This run uses the ASAP7 PDK with modified .lib files. The gates' delay, capacitance and power values were changed, so the results differ from those of the original ASAP7. The other PDK files (.lef, .gds, wire RC) are unchanged.

===== config.mk =====
export PLATFORM = asap7
export DESIGN_NAME = clk_gen_multi
export DESIGN_NICKNAME = d
export VERILOG_FILES = /design/src/rtl/clk_gen_multi.sv
export SDC_FILE = /design/constraint.sdc
export NUM_CORES = 1
export LEC_CHECK = 0
export ABC_AREA = 1
export BUFFER_PORTS_ARGS = -buffer_cell BUFx2_ASAP7_75t_R
export CORE_MARGIN = 2.5
export CORE_UTILIZATION = 40
export CORNER = TC
export CTS_CLUSTER_DIAMETER = 25
export CTS_CLUSTER_SIZE = 12
export DETAILED_ROUTE_END_ITERATION = 7
export HOLD_SLACK_MARGIN = 10.0
export PLACE_DENSITY = 0.65
export SLEW_MARGIN = 5
export SYNTH_ARGS = -nofsm -noshare
export SYNTH_HDL_FRONTEND = slang
export SYNTH_SLANG_ARGS = --single-unit
export TC_NLDM_LIB_FILES = /design/modified/asap7sc7p5t_AO_RVT_TT_nldm_211120.lib /design/modified/asap7sc7p5t_INVBUF_RVT_TT_nldm_220122.lib /design/modified/asap7sc7p5t_OA_RVT_TT_nldm_211120.lib /design/modified/asap7sc7p5t_SIMPLE_RVT_TT_nldm_211120.lib /design/modified/asap7sc7p5t_SEQ_RVT_TT_nldm_220123.lib

===== constraint.sdc =====
# times in ps, capacitances in fF
create_clock -name clk -period 575 [get_ports clk]
set_input_delay 57.5 -clock clk [delete_from_list [all_inputs] [get_ports clk]]
set_output_delay 57.5 -clock clk [all_outputs]
set_load 1 [all_outputs]

===== src/rtl/clk_gen_multi.sv =====
// clk_gen_multi: free-running divider counter with a selectable tap that
// drives a registered, glitch-free CPU clock. Tap changes and halts only take
// effect at a tap fall, so no high phase is ever cut short. While halted, the
// CPU clock can be single-stepped for STEP_HI cycles at a time.
//
// Handshake note: there is no valid/ready pair in this block. halt and sel are
// level requests that are sampled every cycle. step is a level input whose
// rising edge is detected here. busy reports that a tap switch is in progress.
module clk_gen_multi #(
    parameter int WIDTH   = 32,
    parameter int SEL_W   = 5,
    parameter int STEP_HI = 4
) (
    input  logic             clk,
    input  logic             rst,
    input  logic [SEL_W-1:0] sel,
    input  logic             halt,
    input  logic             step,
    output logic [WIDTH-1:0] clkdiv,
    output logic             Clk_CPU,
    output logic             cpu_en,
    output logic [SEL_W-1:0] act_sel,
    output logic             busy,
    output logic [1:0]       dbg_state_o
);

    typedef enum logic [1:0] {
        S_RUN    = 2'd0,
        S_SWITCH = 2'd1,
        S_HALT   = 2'd2,
        S_STEP   = 2'd3
    } state_t;

    localparam logic [SEL_W-1:0] MAX_TAP   = SEL_W'(WIDTH - 1);
    localparam int               CNT_W     = (STEP_HI > 1) ? $clog2(STEP_HI) : 1;
    localparam logic [CNT_W-1:0] STEP_LAST = CNT_W'(STEP_HI - 1);

    state_t           state_q;
    logic [WIDTH-1:0] clkdiv_q;
    logic [WIDTH-1:0] clkdiv_d;
    logic [SEL_W-1:0] act_sel_q;
    logic [SEL_W-1:0] want_sel;
    logic [CNT_W-1:0] step_cnt_q;
    logic             clk_cpu_q;
    logic             cpu_en_q;
    logic             step_prev_q;
    logic             act_rise;
    logic             act_fall;
    logic             want_rise;
    logic             step_edge;

    // Next counter value, clamped tap request and tap edge detection.
    // Rises and falls compare the current counter with the next one, so the
    // CPU clock flop lands exactly on the counter bit it follows.
    always_comb begin
        clkdiv_d  = clkdiv_q + WIDTH'(1);
        want_sel  = ({1'b0, sel} > {1'b0, MAX_TAP}) ? MAX_TAP : sel;
        act_rise  = ~clkdiv_q[act_sel_q] & clkdiv_d[act_sel_q];
        act_fall  = clkdiv_q[act_sel_q] & ~clkdiv_d[act_sel_q];
        want_rise = ~clkdiv_q[want_sel] & clkdiv_d[want_sel];
        step_edge = step & ~step_prev_q;
    end

    // Counter, step edge register and the RUN/SWITCH/HALT/STEP controller.
    // In SWITCH the rise is detected on the newly requested tap, which is the
    // tap that becomes act_sel on that same edge.
    always_ff @(posedge clk) begin
        clkdiv_q    <= clkdiv_d;
        step_prev_q <= step;
        cpu_en_q    <= 1'b0;
        if (rst) begin
            clkdiv_q    <= '0;
            state_q     <= S_SWITCH;
            act_sel_q   <= '0;
            clk_cpu_q   <= 1'b0;
            step_prev_q <= 1'b0;
            step_cnt_q  <= '0;
        end else begin
            case (state_q)
                S_RUN: begin
                    clk_cpu_q <= clkdiv_d[act_sel_q];
                    cpu_en_q  <= act_rise & ~clk_cpu_q;
                    if (act_fall) begin
                        if (halt) begin
                            state_q <= S_HALT;
                        end else if (want_sel != act_sel_q) begin
                            state_q <= S_SWITCH;
                        end
                    end
                end
                S_SWITCH: begin
                    act_sel_q <= want_sel;
                    clk_cpu_q <= 1'b0;
                    if (halt) begin
                        state_q <= S_HALT;
                    end else if (want_rise) begin
                        state_q   <= S_RUN;
                        clk_cpu_q <= 1'b1;
                        cpu_en_q  <= 1'b1;
                    end
                end
                S_HALT: begin
                    clk_cpu_q <= 1'b0;
                    if (!halt) begin
                        state_q <= S_SWITCH;
                    end else if (step_edge) begin
                        state_q    <= S_STEP;
                        clk_cpu_q  <= 1'b1;
                        cpu_en_q   <= 1'b1;
                        step_cnt_q <= STEP_LAST;
                    end
                end
                S_STEP: begin
                    if (step_cnt_q == '0) begin
                        state_q   <= S_HALT;
                        clk_cpu_q <= 1'b0;
                    end else begin
                        step_cnt_q <= step_cnt_q - CNT_W'(1);
                        clk_cpu_q  <= 1'b1;
                    end
                end
                default: begin
                    state_q   <= S_SWITCH;
                    clk_cpu_q <= 1'b0;
                end
            endcase
        end
    end

    assign clkdiv      = clkdiv_q;
    assign Clk_CPU     = clk_cpu_q;
    assign cpu_en      = cpu_en_q;
    assign act_sel     = act_sel_q;
    assign busy        = (state_q == S_SWITCH);
    assign dbg_state_o = state_q;

endmodule

===== asap7_excerpts/config.mk =====
# Excerpt of asap7/config.mk
# The design's config.mk overrides what is set with ?=.
export DONT_USE_CELLS          = *x1p*_ASAP7* *xp*_ASAP7*
export DONT_USE_CELLS          += SDF* ICG*
export IO_PLACER_H             ?= M4
export IO_PLACER_V             ?= M5
export PLACE_DENSITY ?= 0.60
export MIN_ROUTING_LAYER       ?= M2
export MIN_CLK_ROUTING_LAYER   ?= M4
export MAX_ROUTING_LAYER       ?= M7

===== asap7_excerpts/tech.lef =====
# Excerpt of asap7/lef/asap7_tech_1x_201209.lef
LAYER M1
  TYPE ROUTING ;
  DIRECTION VERTICAL ;
  PITCH 0.036 ;
  WIDTH 0.018 ;
END M1
LAYER M2
  TYPE ROUTING ;
  DIRECTION HORIZONTAL ;
  WIDTH 0.018 ;
  PITCH 0.045 0.036 ;
END M2
LAYER M3
  TYPE ROUTING ;
  DIRECTION VERTICAL ;
  PITCH 0.036 ;
  WIDTH 0.018 ;
END M3
LAYER M4
  TYPE ROUTING ;
  DIRECTION HORIZONTAL ;
  PITCH 0.048 ;
  WIDTH 0.024 ;
END M4
LAYER M5
  TYPE ROUTING ;
  DIRECTION VERTICAL ;
  PITCH 0.048 ;
  WIDTH 0.024 ;
END M5
LAYER M6
  TYPE ROUTING ;
  DIRECTION HORIZONTAL ;
  PITCH 0.064 ;
  WIDTH 0.032 ;
END M6
LAYER M7
  TYPE ROUTING ;
  DIRECTION VERTICAL ;
  PITCH 0.064 ;
  WIDTH 0.032 ;
  TYPE ROUTING ;
  DIRECTION VERTICAL ;
END M7
# Excerpt of asap7/lef/asap7sc7p5t_28_R_1x_220121a.lef
SITE asap7sc7p5t
  CLASS CORE ;
  SIZE 0.054 BY 0.270 ;
END asap7sc7p5t

===== asap7_excerpts/setRC.tcl =====
# Excerpt of asap7/setRC.tcl
# Resistance in kohm and capacitance in fF, per um of wire. Final timing uses extracted values instead.
set_layer_rc -layer M2 -resistance 4.62311E-02 -capacitance 1.84542E-01
set_layer_rc -layer M3 -resistance 3.63251E-02 -capacitance 1.53955E-01
set_layer_rc -layer M4 -resistance 2.03083E-02 -capacitance 1.89434E-01
set_layer_rc -layer M5 -resistance 1.93005E-02 -capacitance 1.71593E-01
set_layer_rc -layer M6 -resistance 1.18619E-02 -capacitance 1.76146E-01
set_layer_rc -layer M7 -resistance 1.25311E-02 -capacitance 1.47030E-01
set_wire_rc -signal -resistance 3.23151E-02 -capacitance 1.73323E-01
set_wire_rc -clock -resistance 5.13971E-02 -capacitance 1.44549E-01

===== asap7_excerpts/modified/cells.lib =====
/* modified .lib (not the original values) */
/* An excerpt, not the whole library; the values are the modified ones that the flow read. Cells:
   for some kinds of gate, the type with the most instances after synthesis of run 1. It also covers
   part of the worst setup path after layout of run 1. Some of that path's arcs have their delay
   table, with only the index points near the path's slews and loads. Of an arc's conditions, only
   those that set its delay on the path are kept. The other tables are samples, cut to their first
   index points. All files have the units and conditions of the first. Everything else is left out.
   */
/* /design/modified/asap7sc7p5t_AO_RVT_TT_nldm_211120.lib (modified) */
library (asap7sc7p5t_AO_RVT_TT_nldm_211120) {
  delay_model : table_lookup;
  capacitive_load_unit (1,ff);
  leakage_power_unit : "1pW";
  time_unit : "1ps";
  voltage_unit : "1V";
  nom_voltage : 0.7;
  lu_table_template (delay_template_7x7_x1) {
    variable_1 : input_net_transition;
    variable_2 : total_output_net_capacitance;
  }
  cell (AO21x1_ASAP7_75t_R) {
    area : 0.08748;
    leakage_power () {
      value : 155.306;
    }
    pin (Y) {
      direction : output;
      function : "(A1 * A2) + (B)";
      max_capacitance : 46.08;
      timing () {
        related_pin : "A1";
        timing_sense : positive_unate;
        timing_type : combinational;
        cell_rise (delay_template_7x7_x1) {
          index_1 ("5, 10, 20");
          index_2 ("0.72, 1.44");
          values ( \
            "20.1942, 24.1578", \
            "21.536, 25.4977", \
            "24.0008, 27.9667" \
          );
        }
      }
    }
    pin (A1) {
      direction : input;
      capacitance : 0.733953;
      rise_capacitance : 0.733953;
      fall_capacitance : 0.722672;
    }
    pin (A2) {
      direction : input;
      capacitance : 0.752426;
      rise_capacitance : 0.752426;
      fall_capacitance : 0.751885;
    }
    pin (B) {
      direction : input;
      capacitance : 0.753373;
      rise_capacitance : 0.745153;
      fall_capacitance : 0.753373;
    }
  }
}
/* /design/modified/asap7sc7p5t_INVBUF_RVT_TT_nldm_220122.lib (modified) */
library (asap7sc7p5t_INVBUF_RVT_TT_nldm_211120) {
  lu_table_template (delay_template_7x7_x1) {
    variable_1 : input_net_transition;
    variable_2 : total_output_net_capacitance;
  }
  cell (BUFx2_ASAP7_75t_R) {
    area : 0.0729;
    leakage_power () {
      value : 118.691;
    }
    pin (Y) {
      direction : output;
      function : "A";
      max_capacitance : 92.16;
      timing () {
        related_pin : "A";
        timing_sense : positive_unate;
        timing_type : combinational;
        cell_rise (delay_template_7x7_x1) {
          index_1 ("5, 10, 20");
          index_2 ("1.44, 2.88, 5.76");
          values ( \
            "20.0527, 23.9788, 31.0536", \
            "22.1577, 26.0013, 33.2057", \
            "25.983, 29.8525, 36.8961" \
          );
        }
      }
    }
    pin (A) {
      direction : input;
      capacitance : 0.539622;
      rise_capacitance : 0.539622;
      fall_capacitance : 0.539572;
    }
  }
  cell (INVx1_ASAP7_75t_R) {
    area : 0.04374;
    leakage_power () {
      value : 63.4369;
    }
    pin (Y) {
      direction : output;
      function : "!A";
      max_capacitance : 46.08;
      timing () {
        related_pin : "A";
        timing_sense : negative_unate;
        timing_type : combinational;
        cell_rise (delay_template_7x7_x1) {
          index_1 ("20, 40");
          index_2 ("0.72, 1.44");
          values ( \
            "12.8685, 16.9481", \
            "17.4158, 22.9754" \
          );
        }
      }
    }
    pin (A) {
      direction : input;
      capacitance : 0.712917;
      rise_capacitance : 0.712917;
      fall_capacitance : 0.712594;
    }
  }
}
/* /design/modified/asap7sc7p5t_OA_RVT_TT_nldm_211120.lib (modified) */
library (asap7sc7p5t_OA_RVT_TT_nldm_211120) {
  lu_table_template (delay_template_7x7_x1) {
    variable_1 : input_net_transition;
    variable_2 : total_output_net_capacitance;
  }
  power_lut_template (power_template_7x7_x1) {
    variable_1 : input_transition_time;
    variable_2 : total_output_net_capacitance;
  }
  cell (OAI21x1_ASAP7_75t_R) {
    area : 0.11664;
    leakage_power () {
      value : 205.925;
    }
    pin (Y) {
      direction : output;
      function : "(!A1 * !A2) + (!B)";
      max_capacitance : 46.08;
      timing () {
        related_pin : "A1";
        timing_sense : negative_unate;
        timing_type : combinational;
        cell_fall (delay_template_7x7_x1) {
          index_1 ("20, 40");
          index_2 ("0.72, 1.44");
          values ( \
            "9.83353, 12.2176", \
            "12.2007, 15.1173" \
          );
        }
      }
      internal_power () {
        related_pin : "B";
        when : "(!A1 * A2)";
        rise_power (power_template_7x7_x1) {
          index_1 ("5, 10");
          index_2 ("0.72, 1.44");
          values ( \
            "0.190409, 0.192454", \
            "0.184863, 0.188567" \
          );
        }
      }
    }
    pin (A1) {
      direction : input;
      capacitance : 1.00116;
      rise_capacitance : 1.00116;
      fall_capacitance : 0.987345;
    }
    pin (A2) {
      direction : input;
      capacitance : 0.857247;
      rise_capacitance : 0.857247;
      fall_capacitance : 0.85718;
    }
    pin (B) {
      direction : input;
      capacitance : 1.12562;
      rise_capacitance : 1.1237;
      fall_capacitance : 1.12562;
    }
  }
}
/* /design/modified/asap7sc7p5t_SIMPLE_RVT_TT_nldm_211120.lib (modified) */
library (asap7sc7p5t_SIMPLE_RVT_TT_nldm_211120) {
  lu_table_template (delay_template_7x7_x1) {
    variable_1 : input_net_transition;
    variable_2 : total_output_net_capacitance;
  }
  power_lut_template (power_template_7x7_x1) {
    variable_1 : input_transition_time;
    variable_2 : total_output_net_capacitance;
  }
  cell (AND2x2_ASAP7_75t_R) {
    area : 0.08748;
    leakage_power () {
      value : 118.331;
    }
    pin (Y) {
      direction : output;
      function : "(A * B)";
      max_capacitance : 92.16;
      internal_power () {
        related_pin : "B";
        rise_power (power_template_7x7_x1) {
          index_1 ("5, 10, 20");
          index_2 ("1.44, 2.88");
          values ( \
            "0.161089, 0.168382", \
            "0.157978, 0.165191", \
            "0.152373, 0.156559" \
          );
        }
      }
    }
    pin (A) {
      direction : input;
      capacitance : 0.468826;
      rise_capacitance : 0.468826;
      fall_capacitance : 0.456;
    }
    pin (B) {
      direction : input;
      capacitance : 0.510532;
      rise_capacitance : 0.510244;
      fall_capacitance : 0.510532;
    }
  }
  cell (AND2x4_ASAP7_75t_R) {
    area : 0.1458;
    pin (Y) {
      direction : output;
      function : "(A * B)";
      max_capacitance : 184.32;
      timing () {
        related_pin : "B";
        timing_sense : positive_unate;
        timing_type : combinational;
        cell_rise (delay_template_7x7_x1) {
          index_1 ("10, 20");
          index_2 ("2.88, 5.76");
          values ( \
            "16.9503, 19.9576", \
            "19.6368, 22.6365" \
          );
        }
      }
    }
    pin (A) {
      direction : input;
      capacitance : 0.992135;
      rise_capacitance : 0.992135;
      fall_capacitance : 0.970136;
    }
    pin (B) {
      direction : input;
      capacitance : 0.956824;
      rise_capacitance : 0.955886;
      fall_capacitance : 0.956824;
    }
  }
  cell (NAND2x1_ASAP7_75t_R) {
    area : 0.08748;
    leakage_power () {
      value : 107.658;
    }
    pin (Y) {
      direction : output;
      function : "(!A) + (!B)";
      max_capacitance : 46.08;
    }
    pin (A) {
      direction : input;
      capacitance : 1.11891;
      rise_capacitance : 1.11891;
      fall_capacitance : 1.07799;
    }
    pin (B) {
      direction : input;
      capacitance : 1.11907;
      rise_capacitance : 1.11739;
      fall_capacitance : 1.11907;
    }
  }
  cell (NAND2x2_ASAP7_75t_R) {
    area : 0.1458;
    pin (Y) {
      direction : output;
      function : "(!A) + (!B)";
      max_capacitance : 92.16;
      timing () {
        related_pin : "A";
        timing_sense : negative_unate;
        timing_type : combinational;
        cell_rise (delay_template_7x7_x1) {
          index_1 ("10, 20, 40");
          index_2 ("2.88, 5.76, 11.52, 23.04");
          values ( \
            "14.3964, 20.0544, 31.0788, 53.0662", \
            "17.9424, 23.5545, 34.6056, 56.633", \
            "24.2721, 30.8027, 41.97, 63.7086" \
          );
        }
      }
    }
    pin (A) {
      direction : input;
      capacitance : 2.17192;
      rise_capacitance : 2.17192;
      fall_capacitance : 2.08772;
    }
    pin (B) {
      direction : input;
      capacitance : 2.30466;
      rise_capacitance : 2.3031;
      fall_capacitance : 2.30466;
    }
  }
  cell (NOR2x1_ASAP7_75t_R) {
    area : 0.08748;
    leakage_power () {
      value : 85.3453;
    }
    pin (Y) {
      direction : output;
      function : "(!A * !B)";
      max_capacitance : 46.08;
    }
    pin (A) {
      direction : input;
      capacitance : 1.24169;
      rise_capacitance : 1.19504;
      fall_capacitance : 1.24169;
    }
    pin (B) {
      direction : input;
      capacitance : 1.2613;
      rise_capacitance : 1.2613;
      fall_capacitance : 1.25824;
    }
  }
  cell (NOR2x2_ASAP7_75t_R) {
    area : 0.1458;
    pin (Y) {
      direction : output;
      function : "(!A * !B)";
      max_capacitance : 92.16;
      timing () {
        related_pin : "A";
        timing_sense : negative_unate;
        timing_type : combinational;
        cell_fall (delay_template_7x7_x1) {
          index_1 ("5, 10, 20, 40, 80, 160");
          index_2 ("1.44, 2.88, 5.76, 11.52");
          values ( \
            "11.304, 14.5067, 20.6698, 32.8607", \
            "13.4775, 16.6486, 22.8642, 35.1213", \
            "17.5266, 21.1895, 27.4324, 39.6242", \
            "23.2884, 28.2643, 36.112, 48.751", \
            "31.3264, 37.7494, 48.6792, 65.531", \
            "42.4219, 51.2487, 65.9669, 89.0176" \
          );
        }
      }
    }
    pin (A) {
      direction : input;
      capacitance : 2.39418;
      rise_capacitance : 2.30967;
      fall_capacitance : 2.39418;
    }
    pin (B) {
      direction : input;
      capacitance : 2.54303;
      rise_capacitance : 2.54303;
      fall_capacitance : 2.53396;
    }
  }
  cell (OR3x1_ASAP7_75t_R) {
    area : 0.08748;
    leakage_power () {
      value : 75.0777;
    }
    pin (Y) {
      direction : output;
      function : "(A) + (B) + (C)";
      max_capacitance : 46.08;
      timing () {
        related_pin : "A";
        timing_sense : positive_unate;
        timing_type : combinational;
        cell_rise (delay_template_7x7_x1) {
          index_1 ("5, 10");
          index_2 ("0.72, 1.44");
          values ( \
            "15.3004, 18.8197", \
            "17.2275, 20.7401" \
          );
        }
      }
    }
    pin (A) {
      direction : input;
      capacitance : 0.573764;
      rise_capacitance : 0.573764;
      fall_capacitance : 0.57173;
    }
    pin (B) {
      direction : input;
      capacitance : 0.53647;
      rise_capacitance : 0.525491;
      fall_capacitance : 0.53647;
    }
    pin (C) {
      direction : input;
      capacitance : 0.536748;
      rise_capacitance : 0.524744;
      fall_capacitance : 0.536748;
    }
  }
  cell (XOR2x1_ASAP7_75t_R) {
    area : 0.17496;
    pin (Y) {
      direction : output;
      function : "(A * !B) + (!A * B)";
      max_capacitance : 46.08;
      timing () {
        related_pin : "A";
        timing_sense : negative_unate;
        timing_type : combinational;
        when : "B";
        cell_fall (delay_template_7x7_x1) {
          index_1 ("20, 40, 80");
          index_2 ("1.44, 2.88, 5.76");
          values ( \
            "12.3108, 16.3421, 23.947", \
            "15.4412, 20.1452, 28.352", \
            "19.8473, 25.733, 35.4997" \
          );
        }
      }
    }
    pin (A) {
      direction : input;
      capacitance : 1.41267;
      rise_capacitance : 1.41267;
      fall_capacitance : 1.39759;
    }
    pin (B) {
      direction : input;
      capacitance : 1.416;
      rise_capacitance : 1.416;
      fall_capacitance : 1.37714;
    }
  }
  cell (XOR2x2_ASAP7_75t_R) {
    area : 0.16038;
    leakage_power () {
      value : 236.902;
    }
    pin (Y) {
      direction : output;
      function : "(A * !B) + (!A * B)";
      max_capacitance : 92.16;
    }
    pin (A) {
      direction : input;
      capacitance : 0.856378;
      rise_capacitance : 0.780407;
      fall_capacitance : 0.856378;
    }
    pin (B) {
      direction : input;
      capacitance : 0.903989;
      rise_capacitance : 0.903989;
      fall_capacitance : 0.896833;
    }
  }
}
/* /design/modified/asap7sc7p5t_SEQ_RVT_TT_nldm_220123.lib (modified) */
library (asap7sc7p5t_SEQ_RVT_TT_nldm_220123) {
  lu_table_template (delay_template_7x7) {
    variable_1 : input_net_transition;
    variable_2 : total_output_net_capacitance;
  }
  power_lut_template (passive_power_template_7x1) {
    variable_1 : input_transition_time;
  }
  cell (DFFHQNx1_ASAP7_75t_R) {
    area : 0.2916;
    leakage_power () {
      value : 248.116;
    }
    pin (QN) {
      direction : output;
      function : "IQN";
      max_capacitance : 46.08;
      timing () {
        related_pin : "CLK";
        timing_sense : non_unate;
        timing_type : rising_edge;
        cell_rise (delay_template_7x7) {
          index_1 ("20, 40");
          index_2 ("5.76, 11.52");
          values ( \
            "94.3721, 122.97", \
            "100.911, 129.526" \
          );
        }
      }
    }
    pin (CLK) {
      direction : input;
      capacitance : 0.517462;
      rise_capacitance : 0.517169;
      fall_capacitance : 0.517462;
      internal_power () {
        when : "(!D * !QN)";
        fall_power (passive_power_template_7x1) {
          index_1 ("5, 10");
          values ( \
            "0.510715, 0.50766" \
          );
        }
      }
    }
    pin (D) {
      direction : input;
      capacitance : 0.609116;
      rise_capacitance : 0.609116;
      fall_capacitance : 0.60572;
    }
    ff (IQN,IQNN) {
      clocked_on : "CLK";
      next_state : "!D";
    }
  }
}

# results with the modified .lib
# Use of the excerpt's cells after synthesis of run 1
[synth_cell_usage]
columns = ["lib_cell", "n", "total_area_um2"]
rows = [
  ["OAI21x1", 79, 9.215],
  ["INVx1", 78, 3.412],
  ["AND2x2", 76, 6.648],
  ["NAND2x1", 58, 5.074],
  ["AO21x1", 55, 4.811],
  ["DFFHQNx1", 44, 12.830],
  ["NOR2x1", 28, 2.449],
  ["BUFx2", 27, 1.968],
  ["OR3x1", 11, 0.962],
  ["XOR2x2", 7, 1.123],
  ["AND2x4", 6, 0.875],
  ["NAND2x2", 4, 0.583],
  ["NOR2x2", 3, 0.437],
  ["XOR2x1", 2, 0.350],
  ["types not in the excerpt (20)", 165, 17.073],
  ["all cells", 643, 67.812],
]

# Slew, load and delay along the final worst setup path of run 1
# With extracted wires. A load is pins plus wire; the timer also models wire resistance, so a delay can differ from the table's value at that load.
[layout_launch]
path_type = "reg2reg"
launch_clk_at_ps = 71.2
[layout_path_arcs]
columns = ["lib_cell", "pins", "edges", "input_wire_delay_ps", "in_slew_ps", "fanout", "load_fF", "cell_delay_ps", "out_arrival_ps"]
rows = [
  ["DFFHQNx1", "CLK to QN", "rise to rise", 0.0, 32.5, 5, 8.12, 109.9, 181.1],
  ["NOR2x2", "A to Y", "rise to fall", 0.7, 100.9, 4, 3.96, 45.6, 227.3],
  ["AND2x4", "A to Y", "fall to fall", 0.6, 48.7, 5, 5.29, 30.0, 257.9],
  ["AND2x4", "A to Y", "fall to fall", 1.0, 13.5, 5, 9.17, 23.5, 282.3],
  ["NAND2x2", "A to Y", "fall to rise", 1.1, 18.5, 7, 8.00, 26.9, 310.4],
  ["XOR2x1", "A to Y", "rise to fall", 1.3, 42.1, 3, 3.39, 21.7, 333.4],
  ["OAI21x1", "A2 to Y", "fall to rise", 0.4, 32.2, 1, 1.24, 17.7, 351.5],
  ["OAI21x1", "A1 to Y", "rise to fall", 0.1, 37.5, 1, 1.02, 13.1, 364.7],
  ["INVx1", "A to Y", "fall to rise", 0.1, 29.6, 1, 1.06, 17.3, 382.1],
  ["AND2x4", "B to Y", "rise to rise", 0.1, 19.3, 1, 2.54, 19.0, 401.2],
  ["NOR2x2", "A to Y", "rise to fall", 0.2, 9.3, 1, 1.28, 12.8, 414.3],
  ["OAI21x1", "A1 to Y", "fall to rise", 0.1, 16.2, 3, 4.22, 25.8, 440.1],
  ["INVx2", "A to Y", "rise to fall", 0.4, 42.0, 1, 0.92, 12.3, 452.8],
  ["OAI21x1", "A2 to Y", "fall to rise", 0.1, 13.1, 2, 2.67, 18.9, 471.8],
  ["NAND2x1", "A to Y", "rise to fall", 0.1, 29.5, 1, 0.92, 12.1, 484.1],
  ["OAI21x1", "A2 to Y", "fall to rise", 0.1, 15.8, 1, 1.07, 13.7, 497.8],
  ["AND2x4", "B to Y", "rise to rise", 0.1, 16.6, 1, 0.68, 16.4, 514.3],
]
[layout_path_end]
arrival_ps = 514.4
t_required_ps = 638.2
slack_ps = 123.9

# results with the modified .lib
==> out/results.tsv, run 1 <==
stage	metric	value	unit
run_status	status	finished, final reports clean	
clock_tree	ctsHtreeMaxLevel	2	
synthesis	yosys.area_share.adder	0	%
synthesis	syn_nets	652	
clock_tree	path_clk_slew	33	ps
synthesis	synth.most_common_cell	OAI21x1	
critical_path	path_class	register to register	
clock_tree	cts-resized-gates	0	
placed_design	hpwl	1.38	mm
grt	grt_max_degree	36	
routing	drcViolationCount	0	
routing	drtIter0Drc	119	
routing	wl_m2	696	microns
layout	area_growth	5.07	%
sta	period_share	78.5	%
grt	grt_pass1_wl	2.70	mm
floorplanning	initial_core_util	41.2	%
critical_path	r2r-end	dbg_state_o[1]	
sta	relSlewSlack	37.7	%
synthesis	syn_area	67.8	sq um
synthesis	synthSimpleGateAreaFrac	38.9	%
power_and_ir_drop	cellLeakagePower	68.7	nW
synthesis	synth_top_cell_by_area	DFFHQNx1	
routing	wl_per_cell	2.37	microns
sta	hold_violations	0	
critical_path	cp_max_fo	7	
grt	overflow	0	
layout	num_antenna_cells	0	
routing	ant_nets	0	
sta	drv_slew	0	
layout	drive_gt1_share	30.8	%
sta	worst_pin_slew	199	ps
sta	fin_skew	4.69	ps
floorplanning	row_count	47	
placed_design	portBuffers	50	
run	maxCapViolCount	0	
synthesis	synth_area_per_cell	0.105	sq um
synthesis	synth_comb_area_leader	simple AND/OR/NAND/NOR gates	
critical_path	r2r.worst_path.cells	16	
layout	postLayoutCoreUtil	43.3	%
clock_tree	cts_post_setup_buffers_inserted	0	
synthesis	synthTopCellsByArea	DFFHQNx1, OAI21x1, AND2x2	
synthesis	seq_area_frac_synth	18.9	%
synthesis	yosys_register_bits	44	
floorplanning	die_h	18.0	microns
sta	period_needed	451	ps
power_and_ir_drop	p_per_area	4750	mW/mm^2
sta	rsz0062_at_grt	no	
floorplanning	pin_count	51	
synthesis	synth.top_cell.area_share	18.9	%
sta	fmax	2.22	GHz
synthesis	synthXorXnorAreaFrac	2.64	%
synthesis	async_flop_share	0	%
synthesis	ys_top_cells_by_count	OAI21x1, INVx1, AND2x2	
power_and_ir_drop	peakVddDrop	0.00142	V
clock_tree	cts_inserted_buffers	5	
clock_tree	cts_hold_buf	1	
critical_path	crit_path_cell_trace	NOR2x2 > AND2x4 > AND2x4 > NAND2x2 > XOR2x1 > OAI21x1 > OAI21x1 > INVx1 > AND2x4 > NOR2x2 > OAI21x1 > INVx2 > OAI21x1 > NAND2x1 > OAI21x1 > AND2x4	
sta	final.setup.tns	0	ps
critical_path	crit_end	dbg_state_o[1]	
synthesis	ys_types	34	
critical_path	worstReg2RegStart	clkdiv[0]	
clock_tree	cts.sinks	44	
routing	route.m4.wl	174	microns
synthesis	syn_inst	643	
critical_path	cp-start-kind	register	
clock_tree	cts_tree	built	
routing	routed_wl	1.79	mm
routing	num_vias	5404	
routing	dr_wl_m3	869	microns
routing	firstDrtPassIters	4	
critical_path	cp.arrival	514	ps
min_path	hp-class	input port to register	
clock_tree	clockBufferDepth	2	
critical_path	cp-startpoint	clkdiv[0]	
critical_path	worstPathRequired	638	ps
floorplanning	core_area	164	sq um
floorplanning	fp.dieW	18.0	microns
grt	grt_pass1_vias	4850	
clock_tree	root_buffer	BUFx4	
critical_path	max_stage_delay	110	ps
sta	finalSetupViolations	0	
critical_path	r2r_slack	124	ps
routing	viasPerCell	7.18	
synthesis	synth_warnings	1	
placed_design	gp_congestion	0.586	
synthesis	ys.flop_type	DFFHQNx1	
floorplanning	die_area	325	sq um
grt	grt_usage	6.53	%
layout	fin_nets	667	
synthesis	synth-compound-area-share	26.9	%
critical_path	crit_top_cell	OAI21x1	
clock_tree	clock_latency	72	ps
critical_path	end_kind	register	
critical_path	critPathSlowestCell	DFFHQNx1	
## flip-flops by register name, indices dropped and copies added (netlist names)
| register | flops |
|---|---|
| clkdiv | 32 |
| act_sel | 5 |
| dbg_state_o | 2 |
| step_cnt_q | 2 |
| Clk_CPU | 1 |
| cpu_en | 1 |
| step_prev_q | 1 |
## cell usage in the layout, fill, tap and decap left out, drive strengths merged
cell	instances
AND2	82
AND3	66
AO21	55
OR4	1
XOR2	9
AND5	1
XNOR2	2
AO22	4
OA211	10
OR2	2
OAI21	79
OR3	11
DFFHQN	44
OR5	1
NOR2	31
NAND2	62
AOI21	9
OA21	13
INV	90
AOI211	1
BUF	66
NAND3	18
AND4	2
## where the power goes
| part | switching [W] | total [W] | leakage [nW] | internal, W |
|---|---|---|---|---|
| Sequential | 0.0000102 | 0.000102 | 10.5 | 0.0000921 |
| Clock | 0.0000331 | 0.0000464 | 0.697 | 0.0000134 |
| Combinational | 0.000124 | 0.000190 | 57.5 | 0.0000661 |
## per-stage QoR
| step | area [sq um] | worst slack (ps) | hold WS [ps] | std cells | power [W] |
|---|---|---|---|---|---|
| 6_report | 71.3 | 124 | 20.4 | 753 | 0.000339 |
| 5_1_grt | 71.3 | 107 | 15.9 | 753 | 0.000352 |
| 4_1_cts | 71.2 | 129 | 10.9 | 752 | 0.000339 |
| 3_5_place_dp | 70.4 | 128 | 82.9 | 743 | 0.000296 |
| 3_3_place_gp | 70.4 | 133 | 82.5 | 743 | 0.000294 |
| 2_1_floorplan | 67.8 | 166 | 55.6 | 643 | 0.000271 |
## metal layers
layer | share of wire, % | track usage (%) | vias to the layer above
M3 | 49 | 13.2 | 349
M1 | - | - | 2108
M5 | 2.6 | 1.29 | 0
M4 | 9.7 | 1.91 | 42
M7 | 0 | 0 | -
M6 | 0 | 0 | 0
M2 | 39 | 15.1 | 2905
## cells by family (layout without fill, tap and decap cells)
group | after synthesis | count (layout)
xor+xnor | 11 | 11
flops | 44 | 44
compound gates | 171 | 171
buf+inv | 140 | 156
simple gates | 277 | 277
## worst max-delay path: cells and delay by family, from the launching register on
family | cells | cell delay [ps]
AOI/OAI and AO/OA | 5 | 89
and+or+nand+nor | 8 | 186
DFF | 1 | 110
xor gates and xnor gates | 1 | 22
buffers and inverters | 2 | 30
## worst min path at each step
stage	cells after the start	endpoint	from
global placement	2	step_prev_q	step
CTS	2	clkdiv[1]	rst
finish	3	step_prev_q	step
global route	3	step_prev_q	step
floorplan	1	clkdiv[1]	rst
detailed placement	2	step_prev_q	step
## layout make-up
type,instances,area (sq um)
fill,888,93.2
multi-input combinational,459,46.5
sequential,44,12.8
timing repair buffer,58,4.32
inverter,90,4.16
tap,94,2.74
clock buffer,8,0.729
No activity file was read; power rests on OpenSTA's default activity.
==> run 2: changes to the inputs <==
==> constraint.sdc (replaced) <==
# times in ps, capacitances in fF
create_clock -name clk -period 430 [get_ports clk]
set_input_delay 43 -clock clk [delete_from_list [all_inputs] [get_ports clk]]
set_output_delay 43 -clock clk [all_outputs]
set_load 1 [all_outputs]
# results with the modified .lib
==> run 2 against run 1 <==
  * Clock skew down 0.078 ps
  * Combinational power is 42% higher
  * Fmax grew 8.3%
  * Wire length up 7.4%
  * Sequential power up 34%
  * Setup slack worse by 110 ps
  * Die area unchanged
  * Core utilization is 2.4 points higher
  * Non-clock buffer count rose by 43
  * Flip-flop and latch count is the same
  * Critical path type unchanged
  * Highest routed layer unchanged
==> out/results.tsv, run 2 (synthesized netlist as in run 1, its figures left out) <==
stage	metric	value	unit	change
layout	multi_input_area	46.5	sq um	about the same
critical_path	crit_top_cell	OAI21x1		unchanged
floorplanning	die_area	325	sq um	unchanged
floorplanning	fp.dieW	18.0	microns	unchanged
sta	finalSetupViolations	0		unchanged
layout	fill_cells	889		was 888
placed_design	place_ws	6.25	ps	was 128 ps
critical_path	r2r.worst_path.cells	16		unchanged
grt	grt_pass1_wl	2.92	mm	was 2.70 mm
layout	num_antenna_cells	0		unchanged
sta	relSlewSlack	64.3	%	was 37.7%
floorplanning	die_h	18.0	microns	unchanged
grt	grt_usage	7.11	%	was 6.53%
placed_design	gp_congestion	0.624		was 0.586
routing	wl_per_cell	2.41	microns	was 2.37 microns
clock_tree	root_buffer	BUFx4		unchanged
sta	worst_pin_slew	114	ps	was 199 ps
routing	ant_nets	0		unchanged
clock_tree	path_clk_slew	34	ps	was 33 ps
floorplanning	row_count	47		unchanged
sta	timing.final.ws_setup	13.3	ps	was 124 ps
floorplanning	pin_count	51		unchanged
power_and_ir_drop	peakVddDrop	0.00209	V	was 0.00142 V
critical_path	end_kind	register		unchanged
sta	hold_violations	0		unchanged
power_and_ir_drop	p_total	0.000472	W	was 0.000339 W
sta	drv_slew	0		unchanged
floorplanning	initial_core_util	41.2	%	unchanged
critical_path	r2r_slack	13	ps	was 124 ps
routing	drcViolationCount	0		unchanged
sta	final.setup.tns	0	ps	unchanged
layout	postLayoutCoreUtil	45.8	%	was 43.3%
min_path	hold_depth	4		was 3
layout	drive_gt1_share	36.2	%	was 30.8%
layout	largest_reg_flops	32		unchanged
routing	num_vias	5694		was 5404
layout	final_common_cell	OAI21x1		unchanged
clock_tree	clockBufferDepth	2		unchanged
routing	drtIter0Drc	94		was 119
min_path	hold_path_startpoint	step		unchanged
critical_path	cp_max_fo	7		unchanged
grt	grt_max_degree	36		unchanged
clock_tree	ctsHtreeMaxLevel	2		unchanged
sta	period_needed	417	ps	was 451 ps
placed_design	portBuffers	50		unchanged
critical_path	r2r-end	dbg_state_o[1]		unchanged
critical_path	worstReg2RegStart	clkdiv[8]		was clkdiv[0]
layout	area_growth	11.0	%	was 5.07%
min_path	holdPathEnd	step_prev_q		unchanged
critical_path	cp-start-kind	register		unchanged
critical_path	crit_path_cell_trace	NOR2x2 > AND2x2 > AND2x4 > NAND2x2 > XOR2x1 > OAI21x1 > OAI21x1 > INVx1 > AND2x4 > NOR2x2 > OAI21x1 > INVx2 > OAI21x1 > NAND2x1 > OAI21x1 > AND2x4		was NOR2x2 > AND2x4 > AND2x4 > NAND2x2 > XOR2x1 > OAI21x1 > OAI21x1 > INVx1 > AND2x4 > NOR2x2 > OAI21x1 > INVx2 > OAI21x1 > NAND2x1 > OAI21x1 > AND2x4
grt	overflow	0		unchanged
sta	rsz0062_at_grt	no		unchanged
critical_path	path_class	register to register		unchanged
critical_path	cp.arrival	479	ps	was 514 ps
layout	regArea	12.9	sq um	was 12.8 sq um
layout	fin_nets	710		was 667
critical_path	worstPathRequired	492	ps	was 638 ps
grt	grt_pass1_vias	5221		was 4850
sta	fmax	2.40	GHz	was 2.22 GHz
critical_path	critPathSlowestCell	DFFHQNx2		was DFFHQNx1
min_path	hp-class	input port to register		unchanged
routing	firstDrtPassIters	4		unchanged
clock_tree	clock_latency	73	ps	was 72 ps
power_and_ir_drop	p_per_area	6270	mW/mm^2	was 4750 mW/mm^2
placed_design	hpwl	1.51	mm	was 1.38 mm
clock_tree	cts_inserted_buffers	5		unchanged
floorplanning	core_area	164	sq um	unchanged
routing	routed_wl	1.92	mm	was 1.79 mm
layout	layout_common_cells	OAI21x1, INVx1, AND2x2, AND3x1, NAND2x1		unchanged
sta	period_share	96.9	%	was 78.5%
sta	fin_skew	4.61	ps	was 4.69 ps
clock_tree	cts_tree	built		unchanged
run_status	status	finished, final reports clean		unchanged
run	maxCapViolCount	0		unchanged
clock_tree	cts.sinks	44		unchanged
critical_path	max_stage_delay	97	ps	was 110 ps
routing	viasPerCell	7.15		was 7.18
power_and_ir_drop	cellLeakagePower	75.7	nW	was 68.7 nW
==> run 2: critical path, delay by kind of cell, from the launching register on <==
kind                      cells  cell delay, ps
xor gates and xnor gates      1              32
AOI/OAI and AO/OA             5              86
buffers and inverters         2              27
and+or+nand+nor               8             160
DFF                           1              97
==> run 2: how the worst max path moves through the flow <==
stage                          from             end  slack, ps  depth (start not counted)
final                     clkdiv[8]  dbg_state_o[1]         13                         16
after global routing      clkdiv[8]  dbg_state_o[1]       0.03                         16
after global placement    clkdiv[0]  dbg_state_o[1]         14                         15
after CTS                 clkdiv[0]  dbg_state_o[1]        0.8                         15
after floorplan           clkdiv[0]  dbg_state_o[0]         21                         15
after detailed placement  clkdiv[0]  dbg_state_o[1]          6                         15
==> run 2: power by group <==
group          leakage (nW)  internal (W)  switching (W)
clock                 0.824     0.0000187      0.0000469
sequential             10.9      0.000123      0.0000141
combinational          64.0     0.0000948       0.000174
==> run 2: cell type report <==
cell class	instances	area share, %
clock buffers	7	0.930
clock inverters	1	0.116
inverters	90	5.52
multi-input cells	459	61.8
flip-flops and latches	44	17.2
well taps	94	3.64
repair buffers	101	10.8
==> run 2: per-layer routing <==
metal / GRT usage, % / routed length, microns / up-vias
M1: - / - / 2194
M5: 1.39 / 44 / 0
M4: 2.37 / 212 / 42
M2: 15.6 / 704 / 3088
M6: 0 / 0 / 0
M3: 14.9 / 958 / 370
M7: 0 / 0 / -
==> run 2: what timing repair did <==
action	4_1_cts	5_1_grt
gates resized for setup	0	8
setup buffers	0	4
hold buffers	3	1
setup endpoints to repair	0	2
hold endpoints to repair	4	1
==> run 2: per-stage QoR <==
step                cell area (sq um)  instances  hold WS [ps]
finish                           75.3        796          24.3
CTS                              74.7        791          11.3
global route                     75.3        796          21.0
floorplan                        67.8        643          41.1
global placement                 73.7        780          68.0
detailed placement               73.7        780          68.9
